The PDK used here is ASAP7 with modified .lib files: the timing, capacitance and power values were changed, while the .lef, .gds and wire RC files are unchanged. All results below are for the modified .lib, and differ from what the original PDK gives.

===== src/rtl/writeback_stage_reg.sv =====
// writeback_stage_reg
//
// MEM/WB pipeline register plus the writeback datapath of the 5-stage
// RISC-V pipeline. It captures the memory-stage instruction (with stall and
// flush control), then selects the result written back to the register file:
// the ALU result, an aligned and sign/zero-extended load value, PC+4, or the
// extended immediate. It also counts retired instructions.
//
// Ports:
//   clk          rising-edge clock
//   rst          synchronous active-low reset
//   stallW       hold the WB register contents
//   flushW       replace the incoming instruction with a bubble
//   validM       memory-stage instruction valid
//   RegWriteM    memory-stage instruction writes rd
//   ResultSrcM   result select: 00 ALU, 01 load, 10 PC+4, 11 immediate
//   funct3M      load size/sign encoding
//   ALUresultM   ALU result / load address
//   ReadDataM    raw aligned memory word
//   PCplus4M     link value
//   ImmExtM      extended immediate
//   RdM          destination register
//   ResultW      value written to the register file
//   RdW          destination register of the WB instruction
//   RegWriteW    effective register-file write enable (never for x0)
//   validW       WB stage holds a real instruction
//   retire_count retired-instruction count, wraps modulo 2^CNTW

module writeback_stage_reg #(
    parameter int XLEN  = 32,
    parameter int RADDR = 5,
    parameter int CNTW  = 32
) (
    input  logic             clk,
    input  logic             rst,
    input  logic             stallW,
    input  logic             flushW,
    input  logic             validM,
    input  logic             RegWriteM,
    input  logic [1:0]       ResultSrcM,
    input  logic [2:0]       funct3M,
    input  logic [XLEN-1:0]  ALUresultM,
    input  logic [XLEN-1:0]  ReadDataM,
    input  logic [XLEN-1:0]  PCplus4M,
    input  logic [XLEN-1:0]  ImmExtM,
    input  logic [RADDR-1:0] RdM,
    output logic [XLEN-1:0]  ResultW,
    output logic [RADDR-1:0] RdW,
    output logic             RegWriteW,
    output logic             validW,
    output logic [CNTW-1:0]  retire_count
);

    // Registered copies of the memory-stage fields.
    logic             reg_write_w;
    logic [1:0]       result_src_w;
    logic [2:0]       funct3_w;
    logic [XLEN-1:0]  alu_result_w;
    logic [XLEN-1:0]  read_data_w;
    logic [XLEN-1:0]  pc_plus4_w;
    logic [XLEN-1:0]  imm_ext_w;

    // Load alignment intermediates.
    logic [1:0]       offset_w;
    logic [7:0]       load_byte;
    logic [15:0]      load_half;
    logic [XLEN-1:0]  load_ext;

    // Asserted on edges where the WB register actually takes a new instruction.
    logic             load_en;

    assign load_en = !flushW && !stallW;

    // Pipeline register. A flush only needs to kill the control bits; the
    // data fields are don't-care for a bubble, so they are loaded anyway to
    // keep the data enable simple. A stall freezes everything.
    always_ff @(posedge clk) begin
        if (!rst) begin
            validW       <= 1'b0;
            reg_write_w  <= 1'b0;
            result_src_w <= 2'b00;
            funct3_w     <= 3'b000;
            alu_result_w <= '0;
            read_data_w  <= '0;
            pc_plus4_w   <= '0;
            imm_ext_w    <= '0;
            RdW          <= '0;
        end else if (flushW) begin
            validW       <= 1'b0;
            reg_write_w  <= 1'b0;
            result_src_w <= ResultSrcM;
            funct3_w     <= funct3M;
            alu_result_w <= ALUresultM;
            read_data_w  <= ReadDataM;
            pc_plus4_w   <= PCplus4M;
            imm_ext_w    <= ImmExtM;
            RdW          <= RdM;
        end else if (!stallW) begin
            validW       <= validM;
            reg_write_w  <= RegWriteM;
            result_src_w <= ResultSrcM;
            funct3_w     <= funct3M;
            alu_result_w <= ALUresultM;
            read_data_w  <= ReadDataM;
            pc_plus4_w   <= PCplus4M;
            imm_ext_w    <= ImmExtM;
            RdW          <= RdM;
        end
    end

    // Retire counter: an instruction is counted exactly once, on the edge it
    // enters WB. Stalled edges do not load, so a held instruction is never
    // counted twice; bubbles and flushed slots are not counted at all.
    always_ff @(posedge clk) begin
        if (!rst) begin
            retire_count <= '0;
        end else if (load_en && validM) begin
            retire_count <= retire_count + 1'b1;
        end
    end

    // Byte and halfword extraction from the lower word of the memory data.
    // The halfword lane ignores address bit 0 (misaligned halves are not
    // supported; the aligned half containing the address is returned).
    always_comb begin
        offset_w  = alu_result_w[1:0];
        load_byte = read_data_w[7:0];
        case (offset_w)
            2'd0:    load_byte = read_data_w[7:0];
            2'd1:    load_byte = read_data_w[15:8];
            2'd2:    load_byte = read_data_w[23:16];
            default: load_byte = read_data_w[31:24];
        endcase
        load_half = offset_w[1] ? read_data_w[31:16] : read_data_w[15:0];
    end

    // Sign/zero extension by funct3; unlisted encodings pass the whole word.
    always_comb begin
        case (funct3_w)
            3'b000:  load_ext = {{(XLEN-8){load_byte[7]}}, load_byte};
            3'b100:  load_ext = {{(XLEN-8){1'b0}}, load_byte};
            3'b001:  load_ext = {{(XLEN-16){load_half[15]}}, load_half};
            3'b101:  load_ext = {{(XLEN-16){1'b0}}, load_half};
            default: load_ext = read_data_w;
        endcase
    end

    // Result select, combinational from the registered fields.
    always_comb begin
        case (result_src_w)
            2'b00:   ResultW = alu_result_w;
            2'b01:   ResultW = load_ext;
            2'b10:   ResultW = pc_plus4_w;
            default: ResultW = imm_ext_w;
        endcase
    end

    // x0 is hardwired to zero, so a write to it is never presented.
    assign RegWriteW = reg_write_w && validW && (RdW != '0);

endmodule


===== config.mk =====
export PLATFORM = asap7
export DESIGN_NAME = writeback_stage_reg
export DESIGN_NICKNAME = d
export VERILOG_FILES = /design/src/rtl/writeback_stage_reg.sv
export SDC_FILE = /design/constraint.sdc
export NUM_CORES = 1
export LEC_CHECK = 0
export ABC_AREA = 0
export ABC_CLOCK_PERIOD_IN_PS = 1131
export BUFFER_PORTS_ARGS = -buffer_cell BUFx2_ASAP7_75t_R
export CORE_MARGIN = 1
export CORE_UTILIZATION = 49
export CORNER = TC
export DETAILED_ROUTE_END_ITERATION = 8
export PLACE_DENSITY = 0.74
export REMOVE_ABC_BUFFERS = 1
export SKIP_CTS_REPAIR_TIMING = 1
export SLEW_MARGIN = 40
export SYNTH_ARGS = -nofsm -noshare
export SYNTH_HDL_FRONTEND = slang
export SYNTH_SLANG_ARGS = --single-unit
export TC_NLDM_LIB_FILES = /design/modified/asap7sc7p5t_AO_RVT_TT_nldm_211120.lib /design/modified/asap7sc7p5t_INVBUF_RVT_TT_nldm_220122.lib /design/modified/asap7sc7p5t_OA_RVT_TT_nldm_211120.lib /design/modified/asap7sc7p5t_SIMPLE_RVT_TT_nldm_211120.lib /design/modified/asap7sc7p5t_SEQ_RVT_TT_nldm_220123.lib

===== constraint.sdc =====
# times in ps, capacitances in fF
create_clock -name clk -period 1131 [get_ports clk]
set_input_delay 226.2 -clock clk [delete_from_list [all_inputs] [get_ports clk]]
set_output_delay 226.2 -clock clk [all_outputs]
set_load 2 [all_outputs]

===== asap7_excerpts/config.mk =====
# Some lines of asap7/config.mk
# The design's config.mk overrides what is set with ?=.
export DONT_USE_CELLS          = *x1p*_ASAP7* *xp*_ASAP7*
export DONT_USE_CELLS          += SDF* ICG*
export MIN_ROUTING_LAYER       ?= M2
export MIN_CLK_ROUTING_LAYER   ?= M4
export MAX_ROUTING_LAYER       ?= M7

===== asap7_excerpts/tech.lef =====
# Some lines of asap7/lef/asap7_tech_1x_201209.lef
LAYER M2
  TYPE ROUTING ;
  DIRECTION HORIZONTAL ;
  WIDTH 0.018 ;
  PITCH 0.045 0.036 ;
END M2
LAYER M3
  TYPE ROUTING ;
  DIRECTION VERTICAL ;
  PITCH 0.036 ;
  WIDTH 0.018 ;
END M3
LAYER M4
  TYPE ROUTING ;
  DIRECTION HORIZONTAL ;
  PITCH 0.048 ;
  WIDTH 0.024 ;
END M4
LAYER M5
  TYPE ROUTING ;
  DIRECTION VERTICAL ;
  PITCH 0.048 ;
  WIDTH 0.024 ;
END M5
LAYER M6
  TYPE ROUTING ;
  DIRECTION HORIZONTAL ;
  PITCH 0.064 ;
  WIDTH 0.032 ;
END M6
LAYER M7
  TYPE ROUTING ;
  DIRECTION VERTICAL ;
  PITCH 0.064 ;
  WIDTH 0.032 ;
  TYPE ROUTING ;
  DIRECTION VERTICAL ;
END M7
# Some lines of asap7/lef/asap7sc7p5t_28_R_1x_220121a.lef
SITE asap7sc7p5t
  CLASS CORE ;
  SIZE 0.054 BY 0.270 ;
END asap7sc7p5t

===== asap7_excerpts/setRC.tcl =====
# Some lines of asap7/setRC.tcl
# Resistance in kohm and capacitance in fF, per um of wire. Final timing uses extracted values instead.
set_layer_rc -layer M2 -resistance 4.62311E-02 -capacitance 1.84542E-01
set_layer_rc -layer M3 -resistance 3.63251E-02 -capacitance 1.53955E-01
set_layer_rc -layer M4 -resistance 2.03083E-02 -capacitance 1.89434E-01
set_layer_rc -layer M5 -resistance 1.93005E-02 -capacitance 1.71593E-01
set_layer_rc -layer M6 -resistance 1.18619E-02 -capacitance 1.76146E-01
set_layer_rc -layer M7 -resistance 1.25311E-02 -capacitance 1.47030E-01
set_wire_rc -signal -resistance 3.23151E-02 -capacitance 1.73323E-01
set_wire_rc -clock -resistance 5.13971E-02 -capacitance 1.44549E-01

===== asap7_excerpts/modified/cells.lib =====
/* Modified .lib (not the original ASAP7 values) */
/* An excerpt, not the whole library; the values are the modified ones that the flow read. It holds,
   for a selection of cell families, the type with the most total area after synthesis. Some cells
   of the worst setup path after layout are included. Some of that path's arcs have their delay
   table, with only the index points near the path's slews and loads. Where several tables fit an
   arc's edges, the slowest sets its delay; tables that set no delay on this path are left out. The
   other tables are samples, cut to their first index points. All files have the units and
   conditions of the first. Everything else is left out. */
/* /design/modified/asap7sc7p5t_AO_RVT_TT_nldm_211120.lib (modified) */
library (asap7sc7p5t_AO_RVT_TT_nldm_211120) {
  delay_model : table_lookup;
  capacitive_load_unit (1,ff);
  leakage_power_unit : "1pW";
  time_unit : "1ps";
  voltage_unit : "1V";
  nom_voltage : 0.7;
  lu_table_template (delay_template_7x7_x1) {
    variable_1 : input_net_transition;
    variable_2 : total_output_net_capacitance;
  }
  cell (AO21x1_ASAP7_75t_R) {
    area : 0.08748;
    leakage_power () {
      value : 135.893;
    }
    pin (Y) {
      direction : output;
      function : "(A1 * A2) + (B)";
    }
    pin (A1) {
      direction : input;
      capacitance : 0.800676;
    }
    pin (A2) {
      direction : input;
      capacitance : 0.820829;
    }
    pin (B) {
      direction : input;
      capacitance : 0.821861;
    }
  }
  cell (AO21x2_ASAP7_75t_R) {
    area : 0.10206;
    pin (Y) {
      direction : output;
      function : "(A1 * A2) + (B)";
      timing () {
        related_pin : "A2";
        timing_sense : positive_unate;
        timing_type : combinational;
        cell_rise (delay_template_7x7_x1) {
          index_1 ("10, 20");
          index_2 ("23.04, 46.08");
          values ( \
            "61.2279, 103.216", \
            "64.078, 106.072" \
          );
        }
      }
    }
    pin (A1) {
      direction : input;
      capacitance : 0.801128;
    }
    pin (A2) {
      direction : input;
      capacitance : 0.823392;
    }
    pin (B) {
      direction : input;
      capacitance : 0.824322;
    }
  }
}
/* /design/modified/asap7sc7p5t_INVBUF_RVT_TT_nldm_220122.lib (modified) */
library (asap7sc7p5t_INVBUF_RVT_TT_nldm_211120) {
  lu_table_template (delay_template_7x7_x1) {
    variable_1 : input_net_transition;
    variable_2 : total_output_net_capacitance;
  }
  power_lut_template (power_template_7x7_x1) {
    variable_1 : input_transition_time;
    variable_2 : total_output_net_capacitance;
  }
  cell (BUFx2_ASAP7_75t_R) {
    area : 0.0729;
    leakage_power () {
      value : 132.333;
    }
    pin (Y) {
      direction : output;
      function : "A";
      timing () {
        related_pin : "A";
        timing_sense : positive_unate;
        timing_type : combinational;
        cell_fall (delay_template_7x7_x1) {
          index_1 ("10, 20, 40");
          index_2 ("1.44, 2.88");
          values ( \
            "21.162, 24.3859", \
            "25.026, 28.1601", \
            "31.7849, 35.0927" \
          );
        }
      }
      internal_power () {
        related_pin : "A";
        rise_power (power_template_7x7_x1) {
          index_1 ("5, 10, 20");
          index_2 ("1.44, 2.88, 5.76");
          values ( \
            "0.264165, 0.276798, 0.288206", \
            "0.258625, 0.270209, 0.283127", \
            "0.247093, 0.254488, 0.262782" \
          );
        }
      }
    }
    pin (A) {
      direction : input;
      capacitance : 0.699905;
    }
  }
  cell (INVx1_ASAP7_75t_R) {
    area : 0.04374;
    leakage_power () {
      value : 31.2069;
    }
    pin (Y) {
      direction : output;
      function : "!A";
      timing () {
        related_pin : "A";
        timing_sense : negative_unate;
        timing_type : combinational;
        cell_rise (delay_template_7x7_x1) {
          index_1 ("40, 80, 160");
          index_2 ("5.76, 11.52, 23.04, 46.08");
          values ( \
            "38.763, 60.6376, 104.564, 192.827", \
            "52.69, 75.6146, 119.339, 207.111", \
            "72.5277, 102.917, 149.387, 236.437" \
          );
        }
      }
    }
    pin (A) {
      direction : input;
      capacitance : 0.644725;
    }
  }
}
/* /design/modified/asap7sc7p5t_OA_RVT_TT_nldm_211120.lib (modified) */
library (asap7sc7p5t_OA_RVT_TT_nldm_211120) {
  lu_table_template (delay_template_7x7_x1) {
    variable_1 : input_net_transition;
    variable_2 : total_output_net_capacitance;
  }
  power_lut_template (power_template_7x7_x1) {
    variable_1 : input_transition_time;
    variable_2 : total_output_net_capacitance;
  }
  cell (OA211x2_ASAP7_75t_R) {
    area : 0.11664;
    leakage_power () {
      value : 194.889;
    }
    pin (Y) {
      direction : output;
      function : "(A1 * B * C) + (A2 * B * C)";
      internal_power () {
        related_pin : "C";
        when : "(!A1 * A2 * B)";
        rise_power (power_template_7x7_x1) {
          index_1 ("5, 10");
          index_2 ("1.44, 2.88, 5.76");
          values ( \
            "0.306518, 0.316586, 0.32945", \
            "0.303307, 0.313602, 0.32735" \
          );
        }
      }
    }
    pin (A1) {
      direction : input;
      capacitance : 0.468568;
    }
    pin (A2) {
      direction : input;
      capacitance : 0.496232;
    }
    pin (B) {
      direction : input;
      capacitance : 0.37806;
    }
    pin (C) {
      direction : input;
      capacitance : 0.388276;
    }
  }
  cell (OAI21x1_ASAP7_75t_R) {
    area : 0.11664;
    pin (Y) {
      direction : output;
      function : "(!A1 * !A2) + (!B)";
      timing () {
        related_pin : "B";
        timing_sense : negative_unate;
        timing_type : combinational;
        when : "(!A1 * A2)";
        cell_fall (delay_template_7x7_x1) {
          index_1 ("40, 80, 160");
          index_2 ("0.72, 1.44");
          values ( \
            "15.1796, 18.4713", \
            "19.6207, 24.0732", \
            "25.4334, 31.3256" \
          );
        }
      }
    }
    pin (A1) {
      direction : input;
      capacitance : 1.0679;
    }
    pin (A2) {
      direction : input;
      capacitance : 0.914397;
    }
    pin (B) {
      direction : input;
      capacitance : 1.20066;
    }
  }
}
/* /design/modified/asap7sc7p5t_SIMPLE_RVT_TT_nldm_211120.lib (modified) */
library (asap7sc7p5t_SIMPLE_RVT_TT_nldm_211120) {
  lu_table_template (delay_template_7x7_x1) {
    variable_1 : input_net_transition;
    variable_2 : total_output_net_capacitance;
  }
  cell (AND2x2_ASAP7_75t_R) {
    area : 0.08748;
    leakage_power () {
      value : 134.807;
    }
    pin (Y) {
      direction : output;
      function : "(A * B)";
      timing () {
        related_pin : "A";
        timing_sense : positive_unate;
        timing_type : combinational;
        cell_rise (delay_template_7x7_x1) {
          index_1 ("5, 10");
          index_2 ("1.44, 2.88");
          values ( \
            "18.4443, 21.8454", \
            "19.594, 22.9849" \
          );
        }
      }
    }
    pin (A) {
      direction : input;
      capacitance : 0.584824;
    }
    pin (B) {
      direction : input;
      capacitance : 0.63685;
    }
  }
  cell (NAND2x1_ASAP7_75t_R) {
    area : 0.08748;
    leakage_power () {
      value : 105.833;
    }
    pin (Y) {
      direction : output;
      function : "(!A) + (!B)";
      timing () {
        related_pin : "A";
        timing_sense : negative_unate;
        timing_type : combinational;
        cell_rise (delay_template_7x7_x1) {
          index_1 ("5, 10, 20");
          index_2 ("0.72, 1.44, 2.88");
          values ( \
            "10.1696, 13.0745, 18.7403", \
            "11.8506, 14.8509, 20.4979", \
            "15.4357, 18.3794, 24.0963" \
          );
        }
      }
    }
    pin (A) {
      direction : input;
      capacitance : 1.30704;
    }
    pin (B) {
      direction : input;
      capacitance : 1.30724;
    }
  }
  cell (NOR3x1_ASAP7_75t_R) {
    area : 0.16038;
    leakage_power () {
      value : 107.739;
    }
    pin (Y) {
      direction : output;
      function : "(!A * !B * !C)";
      timing () {
        related_pin : "A";
        timing_sense : negative_unate;
        timing_type : combinational;
        cell_rise (delay_template_7x7_x1) {
          index_1 ("5, 10");
          index_2 ("0.72, 1.44");
          values ( \
            "10.7211, 14.2168", \
            "12.2968, 15.8894" \
          );
        }
      }
    }
    pin (A) {
      direction : input;
      capacitance : 1.53953;
    }
    pin (B) {
      direction : input;
      capacitance : 1.49551;
    }
    pin (C) {
      direction : input;
      capacitance : 1.44518;
    }
  }
  cell (OR3x1_ASAP7_75t_R) {
    area : 0.08748;
    leakage_power () {
      value : 77.0535;
    }
    pin (Y) {
      direction : output;
      function : "(A) + (B) + (C)";
      timing () {
        related_pin : "A";
        timing_sense : positive_unate;
        timing_type : combinational;
        cell_rise (delay_template_7x7_x1) {
          index_1 ("5, 10, 20");
          index_2 ("0.72, 1.44, 2.88");
          values ( \
            "12.3734, 15.2195, 20.6281", \
            "13.9318, 16.7725, 22.1896", \
            "16.6055, 19.4531, 24.8762" \
          );
        }
      }
    }
    pin (A) {
      direction : input;
      capacitance : 0.609254;
    }
    pin (B) {
      direction : input;
      capacitance : 0.569654;
    }
    pin (C) {
      direction : input;
      capacitance : 0.569948;
    }
  }
  cell (XNOR2x2_ASAP7_75t_R) {
    area : 0.16038;
    leakage_power () {
      value : 175.037;
    }
    pin (Y) {
      direction : output;
      function : "(A * B) + (!A * !B)";
      timing () {
        related_pin : "A";
        timing_sense : positive_unate;
        timing_type : combinational;
        when : "B";
        cell_rise (delay_template_7x7_x1) {
          index_1 ("5, 10, 20");
          index_2 ("1.44, 2.88");
          values ( \
            "33.7396, 39.4337", \
            "35.5185, 41.2118", \
            "38.9823, 44.6567" \
          );
        }
      }
    }
    pin (A) {
      direction : input;
      capacitance : 1.21582;
    }
    pin (B) {
      direction : input;
      capacitance : 1.17544;
    }
  }
}
/* /design/modified/asap7sc7p5t_SEQ_RVT_TT_nldm_220123.lib (modified) */
library (asap7sc7p5t_SEQ_RVT_TT_nldm_220123) {
  lu_table_template (delay_template_7x7) {
    variable_1 : input_net_transition;
    variable_2 : total_output_net_capacitance;
  }
  power_lut_template (passive_power_template_7x1) {
    variable_1 : input_transition_time;
  }
  cell (DFFHQNx1_ASAP7_75t_R) {
    area : 0.2916;
    leakage_power () {
      value : 204.466;
    }
    pin (QN) {
      direction : output;
      function : "IQN";
    }
    pin (CLK) {
      direction : input;
      capacitance : 0.550694;
      internal_power () {
        when : "(!D * !QN)";
        fall_power (passive_power_template_7x1) {
          index_1 ("5, 10");
          values ( \
            "0.832064, 0.827087" \
          );
        }
      }
    }
    pin (D) {
      direction : input;
      capacitance : 0.648234;
    }
    ff (IQN,IQNN) {
      clocked_on : "CLK";
      next_state : "!D";
    }
  }
  cell (DFFHQNx2_ASAP7_75t_R) {
    area : 0.30618;
    pin (QN) {
      direction : output;
      function : "IQN";
      timing () {
        related_pin : "CLK";
        timing_sense : non_unate;
        timing_type : rising_edge;
        cell_fall (delay_template_7x7) {
          index_1 ("10, 20, 40, 80");
          index_2 ("5.76, 11.52, 23.04, 46.08");
          values ( \
            "120.104, 142.344, 178.051, 241.785", \
            "125.461, 147.703, 183.415, 247.146", \
            "134.634, 156.881, 192.576, 256.292", \
            "147.297, 169.551, 205.335, 269.014" \
          );
        }
      }
    }
    pin (CLK) {
      direction : input;
      capacitance : 0.550836;
    }
    pin (D) {
      direction : input;
      capacitance : 0.648474;
    }
    ff (IQN,IQNN) {
      clocked_on : "CLK";
      next_state : "!D";
    }
  }
}

Results with the modified .lib:
The excerpt's cells in the synthesized netlist --
Cells by type:
- DFFHQNx1 | count 172, area of all instances 50.155 µm²
- OA211x2 | count 144, area of all instances 16.796 µm²
- BUFx2 | count 217, area of all instances 15.819 µm²
- NAND2x1 | count 166, area of all instances 14.522 µm²
- AO21x1 | count 72, area of all instances 6.299 µm²
- OR3x1 | count 45, area of all instances 3.937 µm²
- AND2x2 | count 34, area of all instances 2.974 µm²
- OAI21x1 | count 24, area of all instances 2.799 µm²
- INVx1 | count 52, area of all instances 2.274 µm²
- XNOR2x2 | count 7, area of all instances 1.123 µm²
- NOR3x1 | count 2, area of all instances 0.321 µm²
- other types (19) | count 122, area of all instances 15.076 µm²
- all cells | count 1057, area of all instances 132.095 µm²

Worst setup path after layout, arc by arc --
Extracted parasitics: loads include the wires, and delays are computed at the effective capacitance, not at the whole load.
Start of the path: kind flip-flop to output port, clock arrival at the launching flip-flop 100.0 ps
Arc by arc:
- DFFHQNx2 | timing arc CLK->QN, edges rise->fall, wire delay to the input 0.0 ps, input transition 20.3 ps, fanout 17, output load 13.06 fF, cell delay 152.0 ps
- INVx1 | timing arc A->Y, edges fall->rise, wire delay to the input 2.4 ps, input transition 107.8 ps, fanout 17, output load 16.35 fF, cell delay 102.8 ps
- AO221x1 | timing arc B1->Y, edges rise->rise, wire delay to the input 1.0 ps, input transition 158.5 ps, fanout 1, output load 0.86 fF, cell delay 48.0 ps
- AO21x2 | timing arc A2->Y, edges rise->rise, wire delay to the input 0.1 ps, input transition 16.5 ps, fanout 16, output load 24.33 fF, cell delay 62.2 ps
- OAI21x1 | timing arc B->Y, edges rise->fall, wire delay to the input 5.3 ps, input transition 111.0 ps, fanout 1, output load 1.01 fF, cell delay 23.9 ps
- AO21x1 | timing arc A2->Y, edges fall->fall, wire delay to the input 0.1 ps, input transition 27.2 ps, fanout 1, output load 1.00 fF, cell delay 24.1 ps
- BUFx2 | timing arc A->Y, edges fall->fall, wire delay to the input 0.2 ps, input transition 12.7 ps, fanout 1, output load 2.55 fF, cell delay 24.5 ps
End of the path: arrival time 546.7 ps, data required time 904.8 ps, slack 358.1 ps

Results with the modified .lib:
==> run summary <==
outcome -> finished, final reports clean
worst-margin pin slew -> 166 ps
Fillers -> 1346
Antenna Cells -> 0
Yosys cell types -> 30
Critical Path AT -> 547 ps
Ys Warns -> 1
Yosys reg bits -> 172
clock buffer depth -> 2
P_leak -> 129 nW
post-synthesis async set-or-reset flop share -> 0
simple-gate area share of the yosys netlist -> 0.201
Die Y -> 18.4 um
WP data required -> 905 ps
skew final -> 7.84 ps
Cell Pwr Density -> 4340 mW/mm^2
FF-to-FF path depth -> 5
DRC -> 0
DR pass1 iterations -> 4
vias in the first global route -> 8482
worst setup margin -> 358 ps
Startpoint Class -> flip-flop
routability-driven placement congestion ratio -> 0.563
Synth-to-Final Area Change -> 11.1%
Mapped Cells -> 1057
first-pass GRT wire length -> 4280 um
die area -> 339 um^2
Final ANT Viol Nets -> 0
final slew viol count -> 0
multi-input logic area -> 63.6 um^2
Max Fanout on Critical Path -> 17
highest clock rate -> 1.29 GHz
vias after detailed routing -> 9167
CTS tree -> built
htree depth -> 4
register area share after synthesis -> 0.380
Final period util -> 0.683
Clk Latency, worst-skew pair -> 102 ps
CTS root buf -> BUFx4
Avg WL per Cell -> 2.29 um
register area -> 50.2 um^2
total routed wirelength -> 2810 um
maxcap violations -> 0
final setup fails -> 0
Yosys top cell area share -> 0.380
Hold Crit Depth -> 2
initial DRC count -> 289
most common cell in the netlist -> BUFx2
CP Capture Type -> output port
Avg Vias per Cell -> 7.49
Adder-Cell Fraction of Synth Area -> 0
Hold Path Class -> reg2reg
Initial Util -> 0.498
largest family of logic cells by synthesized area -> compound AO/OA/AOI/OAI gates
Setup CP Type -> reg2out
setup slack at placement -> 473 ps
xor and xnor area share after synthesis -> 0.0164
Syn Area/Cell -> 0.125 um^2
quantity of I/O buffers inserted on ports -> 214
Clock Pin Slew Worst Setup and Hold Paths -> 22 ps
area leader, netlist -> DFFHQNx1
synth cell count leaders -> BUFx2, DFFHQNx1, NAND2x1
minimum clock period -> 773 ps
Synth Flop Type -> DFFHQNx1
Post-Syn Area -> 132 um^2
post-detail-place hpwl -> 2000 um
die width -> 18.4 um
synth top area cells -> DFFHQNx1, OA211x2, BUFx2
GRT Total Usage -> 0.0973
setup_tns -> 0 ps
final hold vios -> 0
RSZ-0062 raised after global routing -> false
largest net degree at the start of global routing -> 99
share of layout cells above drive strength 1 -> 0.430
I/O pin count -> 215
# rows -> 60
worst vdd ir -> 2.99 mV
total gr overflow -> 0
compound-cell area share of the yosys netlist -> 0.264
Final nets -> 1235
Core ar. -> 265 um^2
relative slew slack -> 0.482
CTS sink count -> 172
CTS Buf Count -> 17
==> cell usage in the layout (no fill, tap or decap), drive strengths merged, types with 4 or more instances in the layout <==
| master | n |
|---|---|
| BUF | 256 |
| DFFHQN | 172 |
| NAND2 | 166 |
| OA211 | 144 |
| AO21 | 72 |
| INV | 58 |
| OR3 | 45 |
| AND2 | 34 |
| OAI21 | 24 |
| AND3 | 22 |
| AOI22 | 18 |
| OR4 | 13 |
| XNOR2 | 13 |
| AO22 | 11 |
| OAI22 | 10 |
| OA22 | 7 |
| OR5 | 7 |
| AO221 | 6 |
| AOI21 | 5 |
| OR2 | 5 |
| OA21 | 4 |
| CKINVDC | 4 |
==> registers in the layout (all words and copies together) (netlist names) <==
register / count
alu_result_w: 32
imm_ext_w: 32
pc_plus4_w: 32
read_data_w: 32
retire_count: 32
RdW: 5
funct3_w: 3
result_src_w: 2
reg_write_w: 1
validW: 1
==> where the power goes <==
group          switching, mW  leakage (nW)  total [mW]  internal [mW]
Combinational         0.0418          85.3       0.103         0.0616
Clock                 0.0882          8.73       0.246          0.158
Sequential            0.0122          34.9       0.287          0.275
Total                  0.142           129       0.637          0.495
==> layer usage <==
layer | vias to the layer above | wire (um) | GRT usage
M3 | 543 | 1270 | 0.179
M4 | 113 | 334 | 0.0475
M7 | - | 0 | 0
M1 | 3598 | - | -
M6 | 0 | 0 | 0
M5 | 0 | 126 | 0.0300
M2 | 4913 | 1080 | 0.224
==> metrics by stage <==
| step | hold slack, ps | std cells | area, um^2 | util | power (mW) |
|---|---|---|---|---|---|
| after CTS | 101 | 1220 | 145 | 0.548 | 0.637 |
| final | 101 | 1224 | 147 | 0.554 | 0.637 |
| after floorplan | 96.5 | 838 | 116 | - | 0.375 |
| after detailed placement | 101 | 1188 | 138 | 0.521 | 0.399 |
| after global routing | 103 | 1224 | 147 | 0.554 | 0.648 |
| after global placement | 99.9 | 1178 | 136 | 0.513 | 0.396 |
==> logic make-up after synthesis <==
| family | after synthesis |
|---|---|
| compound gates | 304 |
| xor+xnor | 13 |
| buf+inv | 271 |
| flops | 172 |
| simple gates | 297 |
==> final timing paths <==
| path | start | to | slack (ps) |
|---|---|---|---|
| max | alu_result_w[1] | ResultW[19] | 358 |
| min | retire_count[30] | retire_count[30] | 101 |
| max reg2reg | retire_count[0] | retire_count[21] | 721 |
| min reg2reg | retire_count[30] | retire_count[30] | 101 |
==> critical path: stages (launching register included) <==
cell and delay, ps:
DFFHQNx2 152, INVx1 103, AO221x1 48, AO21x2 62
OAI21x1 24, AO21x1 24, BUFx2 25
==> layout make-up <==
cell class              count  area share
clock buffers              22      0.0361
repair buffers            234       0.136
inverters                  52      0.0157
multi-input cells         614       0.433
flip-flops and latches    172       0.342
well taps                 120      0.0238
clock inverters            10      0.0130
Power figures use the tool's default switching activity.
